`config.mk`:
```
export PLATFORM = asap7
export DESIGN_NAME = fifo_param_ctrl_flat
export DESIGN_NICKNAME = d
export VERILOG_FILES = /design/src/rtl/fifo_param_ctrl_if.sv /design/src/rtl/fifo_param_ctrl.sv /design/src/flat_wrapper.sv
export SDC_FILE = /design/constraint.sdc
export NUM_CORES = 1
export LEC_CHECK = 0
export BUFFER_PORTS_ARGS = -buffer_cell BUFx2_ASAP7_75t_R
export CORE_ASPECT_RATIO = 0.6
export CORE_MARGIN = 1
export CORE_UTILIZATION = 50
export CORNER = WC
export DETAILED_ROUTE_END_ITERATION = 16
export GPL_ROUTABILITY_DRIVEN = 0
export HOLD_SLACK_MARGIN = 3.0
export PLACE_DENSITY = 0.75
export SYNTH_ARGS = -nofsm -noshare
export SYNTH_HDL_FRONTEND = slang
export SYNTH_SLANG_ARGS = --single-unit
```
`constraint.sdc`:
```
# times in ps, capacitances in fF
create_clock -name clk -period 760 [get_ports clk]
set_input_delay 152 -clock clk [delete_from_list [all_inputs] [get_ports clk]]
set_output_delay 152 -clock clk [all_outputs]
set_load 5 [all_outputs]
```
`src/rtl/fifo_param_ctrl_if.sv`:
```
`default_nettype none
// ============================================================================
// fifo_param_ctrl_if : write/read handshake, thresholds and status of the FIFO
// Rev 1.0 - initial release
// ============================================================================
interface fifo_param_ctrl_if #(
  parameter int DATA_WIDTH = 6,
  parameter int ADDR_WIDTH = 2
);
  logic                  wr_enable;
  logic                  rd_enable;
  logic [DATA_WIDTH-1:0] data_in;
  logic [ADDR_WIDTH:0]   afull_thresh;
  logic [ADDR_WIDTH:0]   aempty_thresh;
  logic [DATA_WIDTH-1:0] data_out;
  logic                  data_out_valid;
  logic [ADDR_WIDTH:0]   fifo_count;
  logic                  full_fifo;
  logic                  empty_fifo;
  logic                  almost_full_fifo;
  logic                  almost_empty_fifo;
  logic                  overflow_err;
  logic                  underflow_err;

  modport master (
    output wr_enable, rd_enable, data_in, afull_thresh, aempty_thresh,
    input  data_out, data_out_valid, fifo_count, full_fifo, empty_fifo,
           almost_full_fifo, almost_empty_fifo, overflow_err, underflow_err
  );

  modport slave (
    input  wr_enable, rd_enable, data_in, afull_thresh, aempty_thresh,
    output data_out, data_out_valid, fifo_count, full_fifo, empty_fifo,
           almost_full_fifo, almost_empty_fifo, overflow_err, underflow_err
  );
endinterface
`default_nettype wire

```
`src/rtl/fifo_param_ctrl.sv`:
```
`default_nettype none
// ============================================================================
// fifo_param_ctrl : synchronous FIFO with run-time thresholds, sticky errors
// Rev 1.0 - initial release
// ============================================================================
module fifo_param_ctrl #(
  parameter int DATA_WIDTH  = 6,
  parameter int ADDR_WIDTH  = 2,
  parameter int HOLD_OUTPUT = 0
) (
  input  wire              clk,
  input  wire              reset,
  fifo_param_ctrl_if.slave bus
);
  localparam int                  c_depth     = 2 ** ADDR_WIDTH;
  localparam logic [ADDR_WIDTH:0] c_depth_cnt = (ADDR_WIDTH + 1)'(c_depth);
  localparam logic [ADDR_WIDTH:0] c_cnt_one   = (ADDR_WIDTH + 1)'(1);
  localparam logic [ADDR_WIDTH-1:0] c_ptr_one = ADDR_WIDTH'(1);

  logic [DATA_WIDTH-1:0] r_mem [c_depth];
  logic [ADDR_WIDTH-1:0] r_wr_ptr;
  logic [ADDR_WIDTH-1:0] r_rd_ptr;
  logic [ADDR_WIDTH:0]   r_count;
  logic [DATA_WIDTH-1:0] r_data_out;
  logic                  r_data_valid;
  logic                  r_overflow;
  logic                  r_underflow;

  logic w_empty;
  logic w_full;
  logic w_rd_ok;
  logic w_wr_ok;

  assign w_empty = (r_count == '0);
  assign w_full  = (r_count == c_depth_cnt);
  assign w_rd_ok = bus.rd_enable & ~w_empty;
  // A write at full is only safe when a read frees the slot in the same edge
  assign w_wr_ok = bus.wr_enable & (~w_full | w_rd_ok);

  always_ff @(posedge clk) begin
    if (w_wr_ok) begin
      r_mem[r_wr_ptr] <= bus.data_in;
    end
  end

  always_ff @(posedge clk or posedge reset) begin
    if (reset) begin
      r_wr_ptr     <= '0;
      r_rd_ptr     <= '0;
      r_count      <= '0;
      r_data_out   <= '0;
      r_data_valid <= 1'b0;
      r_overflow   <= 1'b0;
      r_underflow  <= 1'b0;
    end else begin
      if (w_wr_ok) begin
        r_wr_ptr <= r_wr_ptr + c_ptr_one;
      end
      if (w_rd_ok) begin
        r_rd_ptr     <= r_rd_ptr + c_ptr_one;
        r_data_out   <= r_mem[r_rd_ptr];
        r_data_valid <= 1'b1;
      end else begin
        r_data_valid <= 1'b0;
        if (HOLD_OUTPUT == 0) begin
          r_data_out <= '0;
        end
      end
      case ({w_wr_ok, w_rd_ok})
        2'b10:   r_count <= r_count + c_cnt_one;
        2'b01:   r_count <= r_count - c_cnt_one;
        default: r_count <= r_count;
      endcase
      if (bus.wr_enable && !w_wr_ok) begin
        r_overflow <= 1'b1;
      end
      if (bus.rd_enable && !w_rd_ok) begin
        r_underflow <= 1'b1;
      end
    end
  end

  assign bus.data_out          = r_data_out;
  assign bus.data_out_valid    = r_data_valid;
  assign bus.fifo_count        = r_count;
  assign bus.full_fifo         = w_full;
  assign bus.empty_fifo        = w_empty;
  assign bus.almost_full_fifo  = (r_count >= bus.afull_thresh);
  assign bus.almost_empty_fifo = (r_count <= bus.aempty_thresh);
  assign bus.overflow_err      = r_overflow;
  assign bus.underflow_err     = r_underflow;
endmodule
`default_nettype wire
```
`src/flat_wrapper.sv`:
```
// flat-port wrapper written by rule: the top's interface ports become plain ports
module fifo_param_ctrl_flat 
#(
  parameter int DATA_WIDTH  = 6,
  parameter int ADDR_WIDTH  = 2,
  parameter int HOLD_OUTPUT = 0
)
  (clk, reset, bus_wr_enable, bus_rd_enable, bus_data_in, bus_afull_thresh, bus_aempty_thresh, bus_data_out, bus_data_out_valid, bus_fifo_count, bus_full_fifo, bus_empty_fifo, bus_almost_full_fifo, bus_almost_empty_fifo, bus_overflow_err, bus_underflow_err);
  fifo_param_ctrl_if #(.DATA_WIDTH(DATA_WIDTH), .ADDR_WIDTH(ADDR_WIDTH)) bus_i ();
  input  wire clk;
  input  wire reset;
  input wire logic [$bits(bus_i.wr_enable)-1:0] bus_wr_enable;
  input wire logic [$bits(bus_i.rd_enable)-1:0] bus_rd_enable;
  input wire logic [$bits(bus_i.data_in)-1:0] bus_data_in;
  input wire logic [$bits(bus_i.afull_thresh)-1:0] bus_afull_thresh;
  input wire logic [$bits(bus_i.aempty_thresh)-1:0] bus_aempty_thresh;
  output wire logic [$bits(bus_i.data_out)-1:0] bus_data_out;
  output wire logic [$bits(bus_i.data_out_valid)-1:0] bus_data_out_valid;
  output wire logic [$bits(bus_i.fifo_count)-1:0] bus_fifo_count;
  output wire logic [$bits(bus_i.full_fifo)-1:0] bus_full_fifo;
  output wire logic [$bits(bus_i.empty_fifo)-1:0] bus_empty_fifo;
  output wire logic [$bits(bus_i.almost_full_fifo)-1:0] bus_almost_full_fifo;
  output wire logic [$bits(bus_i.almost_empty_fifo)-1:0] bus_almost_empty_fifo;
  output wire logic [$bits(bus_i.overflow_err)-1:0] bus_overflow_err;
  output wire logic [$bits(bus_i.underflow_err)-1:0] bus_underflow_err;
  assign bus_i.wr_enable = bus_wr_enable;
  assign bus_i.rd_enable = bus_rd_enable;
  assign bus_i.data_in = bus_data_in;
  assign bus_i.afull_thresh = bus_afull_thresh;
  assign bus_i.aempty_thresh = bus_aempty_thresh;
  assign bus_data_out = bus_i.data_out;
  assign bus_data_out_valid = bus_i.data_out_valid;
  assign bus_fifo_count = bus_i.fifo_count;
  assign bus_full_fifo = bus_i.full_fifo;
  assign bus_empty_fifo = bus_i.empty_fifo;
  assign bus_almost_full_fifo = bus_i.almost_full_fifo;
  assign bus_almost_empty_fifo = bus_i.almost_empty_fifo;
  assign bus_overflow_err = bus_i.overflow_err;
  assign bus_underflow_err = bus_i.underflow_err;
  fifo_param_ctrl #(.DATA_WIDTH(DATA_WIDTH), .ADDR_WIDTH(ADDR_WIDTH), .HOLD_OUTPUT(HOLD_OUTPUT)) u_core (.clk(clk), .reset(reset), .bus(bus_i));
endmodule
```
==> results of run 1 <==
==> routing by layer <==
layer / wire (um) / part of all wire
M5: 18 / 0.038
M7: 0 / 0
M6: 0 / 0
M4: 59 / 0.13
M3: 195 / 0.41
M2: 198 / 0.42
==> per-stage QoR <==
step	hold WS, ps	power (W)	utilization	cells	worst slack, ps
2_1_floorplan	94.2	0.000222	-	224	290
3_3_place_gp	95.9	0.000232	0.566	283	249
3_5_place_dp	96.3	0.000233	0.566	283	247
4_1_cts	95.7	0.000256	0.578	291	149
5_1_grt	93.4	0.000264	0.578	291	137
6_report	95.5	0.000255	0.578	291	150
==> power by group through the flow <==
stage	Clock, W	Combinational (W)	Sequential, W
floorplan	0	0.000120	0.000102
global placement	0	0.000120	0.000112
detailed placement	0	0.000120	0.000113
CTS	0.0000253	0.000120	0.000110
global route	0.0000267	0.000126	0.000112
finish	0.0000247	0.000120	0.000110
==> flip-flops by register name, indices dropped and copies added (netlist names) <==
signal	count
u_core.r_wr_ptr	2
u_core.bus.data_out	6
u_core.bus.fifo_count	3
u_core.r_rd_ptr	2
u_core.bus.data_out_valid	1
u_core.bus.underflow_err	1
u_core.bus.overflow_err	1
u_core.r_mem	24
==> cell families (layout without fill, tap and decap cells) <==
family,after synthesis,count (layout),synth area share
adders and majority gates,3,3,0.0138
and+or+nand+nor,50,50,0.164
buffers and inverters,47,72,0.104
xor gates and xnor gates,5,5,0.0281
AOI/OAI and AO/OA,63,63,0.231
DFF,40,40,0.458
other,1,16,0.00153
==> placed cells by master, fill, tap and decap left out <==
cell type    instances
AO21x2               6
AND4x1               1
OA211x2             17
OR2x6                1
XOR2x2               2
INVx1               32
DFFHQNx1            24
NOR2x1               1
AO21x1              16
OR2x2                1
AND3x1              15
DFFASRHQNx1         16
MAJx2                3
BUFx2               37
OA21x2              14
TIEHIx1             16
INVx3                1
NAND2x1             21
NOR2x2               1
OAI21x1              1
AOI21x1              8
INVx6                1
OR3x1                3
XNOR2x2              3
OR4x2                1
NAND2x2              2
AND2x2               3
AO32x1               1
INVx4                1
==> cell type report <==
type                            count  area (um^2)  area share
Clock buffer                        5        0.365      0.0115
Tap cell                           42         1.22      0.0385
Tie cell                           16        0.700      0.0220
Clock inverter                      3        0.277     0.00870
Inverter                           32         1.40      0.0440
Sequential cell                    40         13.1       0.410
Timing Repair Buffer               32         2.33      0.0733
Multi-Input combinational cell    121         12.5       0.392
==> worst max-delay path by stage <==
| stage | startpoint | to | slack, ps |
|---|---|---|---|
| floorplan | u_core.bus.fifo_count[1] | bus_almost_full_fifo | 290 |
| global placement | bus_afull_thresh[0] | bus_almost_full_fifo | 249 |
| detailed placement | bus_afull_thresh[0] | bus_almost_full_fifo | 247 |
| CTS | u_core.bus.fifo_count[0] | bus_almost_full_fifo | 149 |
| global route | u_core.bus.fifo_count[0] | bus_almost_full_fifo | 137 |
| finish | u_core.bus.fifo_count[0] | bus_almost_full_fifo | 150 |
==> worst max-delay path: stages, from the launching register on <==
cell and delay [ps]:
DFFASRHQNx1 152, OA211x2 87, AO21x1 38, MAJx2 43, INVx1 13, BUFx2 40
==> results.sh, run 1 <==
export IMPL_status="complete, no violations"
export IMPL_cts_resized=0
export IMPL_cp_arrival_ps=458
export IMPL_cts_setup_buffers=0
export IMPL_grt_util_m4=0.0263
export IMPL_finalSetupTns_ps=0
export IMPL_die_y_um=7.85
export IMPL_yosysTopAreaCell="DFFHQNx1"
export IMPL_cp_end_kind="output pin"
export IMPL_finalWirelength_um=471
export IMPL_relSlewSlack=0.340
export IMPL_fin_area_um2=31.8
export IMPL_cts_tree="done"
export IMPL_drc_errors=0
export IMPL_synthDistinctLibCells=29
export IMPL_p_sw_w=0.0000998
export IMPL_synthCells=209
export IMPL_maxCapViolCount=0
export IMPL_detail_route_vias_per_cell=6.54
export IMPL_grt_start_max_net_pins=17
export IMPL_grt_use_m2=0.170
export IMPL_r2r_start="u_core.bus.fifo_count[1]"
export IMPL_worstReg2RegEnd="u_core.r_mem[1][4]"
export IMPL_hpwlAfterDp_um=354
export IMPL_numPortBuffers=31
export IMPL_async_reset_ff_frac=0.400
export IMPL_wire_per_inst_um=1.62
export IMPL_syn_area_um2=28.5
export IMPL_p_leak_nw=314
export IMPL_clock_latency_ps=84
export IMPL_crit_fanout=9
export IMPL_ys_flop_type="DFFHQNx1"
export IMPL_busiest_layer="M2"
export IMPL_whs_path_depth=2
export IMPL_yosysMostFrequentCell="INVx1"
export IMPL_ys_ff_latch=40
export IMPL_drive_gt1_frac=0.378
export IMPL_max_vdd_ir_drop_mv=3.04
export IMPL_n_fill_cell=288
export IMPL_reg2reg_depth=4
export IMPL_min_from="u_core.r_mem[2][1]"
export IMPL_root_buffer="BUFx2"
export IMPL_ys_seq_area_frac=0.458
export IMPL_std_cell_rows=21
export IMPL_antenna_left=0
export IMPL_post_route_min_period_ps=610
export IMPL_grt_usage=0.0660
export IMPL_n_antenna_cell=0
export IMPL_cts_htree_levels=2
export IMPL_cts_hold_buf=0
export IMPL_area_growth_pct=11.5
export IMPL_fp_dieW_um=11.8
export IMPL_required_ps=608
export IMPL_critPathKind="reg2out"
export IMPL_p_seq_frac=0.433
export IMPL_path_clk_slew_ps=65
export IMPL_cts_buffers=5
export IMPL_synthTopCellsByArea="DFFHQNx1 (25%), DFFASRHQNx1 (21%), OA211x2 (6.9%), NAND2x1 (6.4%), OA21x2 (5.0%)"
export IMPL_grt_pass1_wl_um=767
export IMPL_gr_total_overflow=0
export IMPL_drv_slew=0
export IMPL_core_region_area_um2=55.1
export IMPL_layout_nets=264
export IMPL_die_area_um2=92.3
export IMPL_start_util=0.518
export IMPL_synthTopCellsByCount="INVx1 (32), DFFHQNx1 (24), NAND2x1 (21)"
export IMPL_min_to="u_core.r_mem[2][1]"
export IMPL_drt_first_pass_iters=3
export IMPL_pin_count=32
export IMPL_worst_slew_pin_slew_ps=211
export IMPL_power_frac_comb=0.470
export IMPL_r2r_slack_ps=323
export IMPL_fmax_mhz=1640
export IMPL_clockPowerShare=0.097
export IMPL_syn_avg_cell_area_um2=0.137
export IMPL_dpl_cell_area_um2=31.2
export IMPL_rsz0062_at_grt="no"
export IMPL_clock_sinks=40
export IMPL_grt_pass1_vias=1664
export IMPL_period_share=0.803
export IMPL_finalHoldViolations=0
export IMPL_cellInternalPower_w=0.000155
export IMPL_cts_buffer_depth=2
export IMPL_setup_violations=0
export IMPL_drt_iter0_drc=78
export IMPL_vias=1902
export IMPL_hp_class="reg2reg"
export IMPL_setup_worst_path_start_class="flop"
export IMPL_clock_skew_ps=10.2
export IMPL_sw_frac_of_total=0.391
export IMPL_m3_usage=0.109
export IMPL_synthDominantCellAreaShare=0.245
export IMPL_powerDensity_nw_per_um2=8010
export IMPL_yosysWarnings=1
Power figures use the tool's default switching activity.
==> run 2, diff against run 1 <==
ABC_AREA = 1   (was not set)
PLACE_DENSITY = 0.77   (was 0.75)
clock period = 495 ps   (was 760 ps; I/O delays follow)
==> run 2 against run 1 <==
Power is 57% higher; via count shrank 1.4%; hold slack got worse by 48 ps; clock power grew 54%; synthesized cell count is 5.7% higher; sequential power grew 43%; setup slack worse by 130 ps; sequential cell count did not move; combinational power grew 72%; first-iteration DRC count fell by 28%; clock-buffer cell count rose by 2; final cell count up 8.6%; largest cell class is now multi-input gates.
==> results.sh, run 2 <==
export IMPL_syn_area_um2=29.5
export IMPL_crit_start="u_core.bus.fifo_count[0]"
export IMPL_top_layer="M5"
export IMPL_grt_pass1_wl_um=778
export IMPL_cp_arrival_ps=376
export IMPL_cts_buffers=5
export IMPL_m4_length_um=50
export IMPL_powerDensity_nw_per_um2=11800
export IMPL_clock_latency_ps=82
export IMPL_maxCapViolCount=0
export IMPL_wl_m2_um=209
export IMPL_drt_iter0_drc=56
export IMPL_yosysTopAreaCell="DFFHQNx1"
export IMPL_required_ps=396
export IMPL_ys_seq_area_frac=0.443
export IMPL_die_area_um2=94.7
export IMPL_finalPower_w=0.000401
export IMPL_fmax_mhz=2100
export IMPL_max_vdd_ir_drop_mv=4.78
export IMPL_path_clk_slew_ps=55
export IMPL_pin_count=32
export IMPL_r2r_start="u_core.bus.fifo_count[0]"
export IMPL_clock_skew_ps=8.85
export IMPL_synthDominantCellAreaShare=0.237
export IMPL_yosysMostFrequentCell="INVx1"
export IMPL_syn_avg_cell_area_um2=0.133
export IMPL_n_fill_cell=308
export IMPL_finalHoldViolations=0
export IMPL_setup_violations=0
export IMPL_drive_gt1_frac=0.255
export IMPL_drv_slew=0
export IMPL_finalWirelength_um=465
export IMPL_largest_reg_flops=24
export IMPL_synthCells=221
export IMPL_post_route_min_period_ps=475
export IMPL_p_leak_nw=325
export IMPL_detail_route_vias_per_cell=5.94
export IMPL_gr_total_overflow=0
export IMPL_worstReg2RegEnd="u_core.bus.fifo_count[2]"
export IMPL_crit_fanout=5
export IMPL_final_common_cell="INVx1"
export IMPL_n_antenna_cell=0
export IMPL_setup_worst_path_end="bus_almost_full_fifo"
export IMPL_setup_worst_path_start_class="flop"
export IMPL_synthDistinctLibCells=24
export IMPL_root_buffer="BUFx2"
export IMPL_numPortBuffers=31
export IMPL_r2r_slack_ps=37
export IMPL_drt_first_pass_iters=3
export IMPL_cts_buffer_depth=2
export IMPL_die_y_um=7.95
export IMPL_clock_sinks=40
export IMPL_layout_nets=289
export IMPL_synthTopCellsByCount="INVx1 (50), OAI21x1 (38), DFFHQNx1 (24)"
export IMPL_cts_htree_levels=2
export IMPL_wire_per_inst_um=1.47
export IMPL_period_share=0.960
export IMPL_grt_pass1_vias=1723
export IMPL_final_core_util=0.605
export IMPL_core_region_area_um2=56.0
export IMPL_layout_common_cells="INVx1 (50), BUFx2 (43), OAI21x1 (38)"
export IMPL_area_growth_pct=14.9
export IMPL_worst_slew_pin_slew_ps=214
export IMPL_reg2reg_depth=8
export IMPL_std_cell_rows=21
export IMPL_routed_wl_m3_um=187
export IMPL_largest_register="u_core.r_mem"
export IMPL_relSlewSlack=0.331
export IMPL_grt_start_max_net_pins=26
export IMPL_rsz0062_at_grt="no"
export IMPL_start_util=0.526
export IMPL_yosysWarnings=1
export IMPL_cts_tree="done"
export IMPL_fp_dieW_um=11.9
export IMPL_vias=1876
export IMPL_hp_class="in2reg"
export IMPL_drc_errors=0
export IMPL_cp_end_kind="output pin"
export IMPL_status="complete, no violations"
export IMPL_finalSetupTns_ps=0
export IMPL_critPathKind="reg2out"
export IMPL_async_reset_ff_frac=0.400
export IMPL_ys_ff_latch=40
export IMPL_antenna_left=0
export IMPL_hpwlAfterDp_um=371
export IMPL_ys_flop_type="DFFHQNx1"
export IMPL_cts_hold_buf=0
export IMPL_synthTopCellsByArea="DFFHQNx1 (24%), DFFASRHQNx1 (21%), OAI21x1 (15%), INVx1 (7.4%), NAND2x1 (4.7%)"
export IMPL_grt_usage=0.0686
run 2: per-stage QoR:
step / hold WS [ps] / cells / area [um^2] / setup WS [ps]
6_report: 47.5 / 316 / 33.9 / 19.6
5_1_grt: 38.4 / 316 / 33.9 / 2.02
4_1_cts: 42.9 / 312 / 33.6 / 5.93
3_5_place_dp: 76.6 / 303 / 32.8 / 61.0
3_3_place_gp: 76.3 / 303 / 32.8 / 68.4
2_1_floorplan: 74.2 / 236 / 30.2 / 49.6
run 2: cells by family (layout without fill, tap and decap cells):
family                   count (synthesis)  in the layout  synth area share
AO/OA/AOI/OAI                           65             65             0.249
AND/OR/NAND/NOR                         48             48             0.158
XOR/XNOR                                 6              6            0.0326
adder cells (fa/ha/maj)                  1              1           0.00445
buffers and inverters                   60             98             0.111
flip-flops                              40             40             0.443
other                                    1             16           0.00148
run 2: layer usage:
metal / track usage / up-vias
M1: - / 772
M2: 0.167 / 992
M3: 0.114 / 88
M4: 0.0362 / 24
M5: 0.0222 / 0
M6: 0 / 0
M7: 0 / -
run 2: cell type report:
cell class              count  area (um^2)  area share
clock buffers               7        0.598      0.0176
clock inverters             1       0.0729     0.00215
inverters                  50         2.19      0.0645
multi-input cells         120         13.1       0.387
flip-flops and latches     40         13.1       0.385
well taps                  42         1.22      0.0361
tie cells                  16        0.700      0.0206
repair buffers             40         2.95      0.0869
run 2: what timing repair did:
item	4_1_cts	5_1_grt
endpoints found under the setup margin	1	2
setup buffers	1	4
resized for setup	0	1
run 2: worst max-delay path, cell delays in order, from the launching register on:
cell and delay, ps:
DFFASRHQNx1 116, BUFx3 45, AO22x1 45, OAI21x1 13, MAJx2 35, BUFx2 41
run 2: where the power goes:
part	total (W)	switching, W	internal (W)
Clock	0.0000381	0.0000236	0.0000145
Sequential	0.000157	0.0000210	0.000136
Combinational	0.000206	0.000122	0.0000833
Total	0.000401	0.000167	0.000234
run 2: how the worst min path moves through the flow:
stage                        from                       end  depth (start not counted)
3_5_place_dp   u_core.r_mem[0][1]        u_core.r_mem[0][1]                          1
6_report            bus_wr_enable   u_core.bus.overflow_err                          2
2_1_floorplan  u_core.r_mem[0][0]        u_core.r_mem[0][0]                          1
3_3_place_gp   u_core.r_mem[0][3]        u_core.r_mem[0][3]                          1
5_1_grt             bus_rd_enable  u_core.bus.underflow_err                          2
4_1_cts             bus_wr_enable   u_core.bus.overflow_err                          2
==> run 3, diff against run 2 <==
ABC_AREA = not set   (was 1)
PLACE_DENSITY = 0.78   (was 0.77)
==> run 3 against run 2 <==
Sequential cell count is the same; clock skew shrank 0.14 ps; wire length grew 8.8%; power grew 3.3%; combinational power is essentially flat; critical path type unchanged; highest routed layer unchanged.
==> results.sh, run 3 (synthesized netlist as in run 1, its figures left out) <==
export IMPL_rsz0062_at_grt="no"
export IMPL_final_core_util=0.592
export IMPL_worstReg2RegEnd="u_core.r_mem[1][1]"
export IMPL_largest_reg_flops=24
export IMPL_r2r_slack_ps=76
export IMPL_maxCapViolCount=0
export IMPL_hp_class="in2reg"
export IMPL_drt_first_pass_iters=3
export IMPL_drt_iter0_drc=88
export IMPL_drive_gt1_frac=0.394
export IMPL_die_y_um=7.85
export IMPL_n_fill_cell=305
export IMPL_cp_arrival_ps=378
export IMPL_reg2reg_depth=5
export IMPL_n_antenna_cell=0
export IMPL_vias=1941
export IMPL_clockPowerShare=0.130
export IMPL_critPathKind="reg2out"
export IMPL_clock_skew_ps=8.72
export IMPL_cellInternalPower_w=0.000260
export IMPL_r2r_start="u_core.bus.fifo_count[0]"
export IMPL_crit_fanout=3
export IMPL_pin_count=32
export IMPL_max_vdd_ir_drop_mv=4.90
export IMPL_fmax_mhz=2100
export IMPL_gr_total_overflow=0
export IMPL_p_sw_w=0.000154
export IMPL_drv_slew=0
export IMPL_drc_errors=0
export IMPL_die_area_um2=92.3
export IMPL_largest_register="u_core.r_mem"
export IMPL_p_leak_nw=329
export IMPL_path_clk_slew_ps=55
export IMPL_min_from="bus_rd_enable"
export IMPL_fp_dieW_um=11.8
export IMPL_grt_pass1_vias=1719
export IMPL_wire_per_inst_um=1.71
export IMPL_numPortBuffers=31
export IMPL_power_frac_comb=0.493
export IMPL_whs_path_depth=2
export IMPL_finalSetupTns_ps=0
export IMPL_p_seq_frac=0.377
export IMPL_root_buffer="BUFx2"
export IMPL_finalHoldViolations=0
export IMPL_grt_usage=0.0703
export IMPL_grt_start_max_net_pins=26
export IMPL_place_ws_ps=82.3
export IMPL_cts_buffer_depth=2
export IMPL_cts_htree_levels=2
export IMPL_sw_frac_of_total=0.371
export IMPL_post_route_min_period_ps=477
export IMPL_start_util=0.518
export IMPL_grt_pass1_wl_um=817
export IMPL_layout_nets=269
export IMPL_grt_util_m4=0.0258
export IMPL_core_region_area_um2=55.1
export IMPL_worst_slew_pin_slew_ps=210
export IMPL_detail_route_vias_per_cell=6.56
export IMPL_clock_sinks=40
export IMPL_powerDensity_nw_per_um2=12700
export IMPL_layout_common_cells="BUFx2 (41), INVx1 (31), DFFHQNx1 (24)"
export IMPL_finalWirelength_um=506
export IMPL_relSlewSlack=0.345
export IMPL_busiest_layer="M2"
export IMPL_hpwlAfterDp_um=379
export IMPL_m3_usage=0.107
export IMPL_grt_use_m2=0.194
export IMPL_antenna_left=0
export IMPL_final_common_cell="BUFx2"
export IMPL_status="complete, no violations"
export IMPL_cts_tree="done"
export IMPL_period_share=0.964
export IMPL_area_growth_pct=14.2
export IMPL_cts_hold_buf=0
export IMPL_setup_worst_path_start_class="flop"
export IMPL_clock_latency_ps=80
export IMPL_required_ps=396
export IMPL_min_to="u_core.bus.underflow_err"
export IMPL_setup_violations=0
export IMPL_cp_end_kind="output pin"
export IMPL_std_cell_rows=21
export IMPL_setup_slack_ps=18.0
export IMPL_cts_buffers=5
==> run 3: cell types whose count changed in the layout (fill, tap and decap cells not counted), moves of 3 or more <==
cell / before / now
AND3x1: 1 / 15
AO21x2: 0 / 6
AO22x1: 8 / 0
AOI21x1: 3 / 8
INVx1: 50 / 31
NAND2x1: 16 / 21
NOR2x1: 15 / 1
OA211x2: 0 / 17
OA21x2: 0 / 14
OAI21x1: 38 / 1
OR3x1: 0 / 3
XOR2x2: 5 / 2
==> run 3: layout make-up <==
class                      count  area, um^2  share of cell area
clock buffer                   8        1.02              0.0313
inverter                      32        1.41              0.0434
multi-input combinational    121        12.5               0.382
sequential                    40        13.1               0.401
tap                           42        1.22              0.0376
tie                           16       0.700              0.0215
timing repair buffer          37        2.71              0.0832
==> run 3: worst max-delay path by stage <==
stage | from | to | slack (ps) | cells past startpoint
final | u_core.bus.fifo_count[0] | bus_almost_full_fifo | 18 | 5
after global routing | u_core.bus.fifo_count[0] | bus_almost_full_fifo | 0.8 | 5
after CTS | u_core.bus.fifo_count[0] | bus_almost_full_fifo | 4 | 5
after detailed placement | u_core.bus.fifo_count[1] | bus_almost_full_fifo | 82 | 5
after global placement | u_core.bus.fifo_count[1] | bus_almost_full_fifo | 87 | 5
after floorplan | u_core.bus.fifo_count[1] | bus_almost_full_fifo | 78 | 5
==> run 3: stage by stage <==
| stage | cell area [um^2] | total power (W) | std cells | hold slack [ps] |
|---|---|---|---|---|
| 2_1_floorplan | 29.2 | 0.000340 | 224 | 94.2 |
| 3_3_place_gp | 31.5 | 0.000359 | 287 | 96.1 |
| 3_5_place_dp | 31.5 | 0.000361 | 287 | 96.8 |
| 4_1_cts | 32.6 | 0.000414 | 296 | 49.6 |
| 5_1_grt | 32.6 | 0.000428 | 296 | 45.5 |
| 6_report | 32.6 | 0.000414 | 296 | 52.5 |
==> run 3: worst max-delay path, cell delays in order (launching register included) <==
cell and delay [ps]:
DFFASRHQNx1 109, OA211x2 64, AO21x1 37, MAJx2 44, INVx2 11, BUFx3 32
==> run 3: power by group through the flow <==
stage / registers, W / clock network (W) / logic (W)
floorplan: 0.000156 / 0 / 0.000184
global placement: 0.000160 / 0 / 0.000199
detailed placement: 0.000161 / 0 / 0.000200
CTS: 0.000156 / 0.0000542 / 0.000204
global route: 0.000158 / 0.0000563 / 0.000213
finish: 0.000156 / 0.0000538 / 0.000204
==> run 3: per-layer routing <==
metal  share of wire  wire length, um  up-vias
M7                 0                0        -
M6                 0                0        0
M5             0.030               15        0
M4              0.12               62       26
M3              0.40              201      120
M2              0.45              226     1038
M1                 -                -      757
==> run 3: what timing repair did <==
item	in CTS	in global routing
setup buffers	1	0
pin swaps	0	1
endpoints found under the setup margin	1	1
resized for setup	0	2
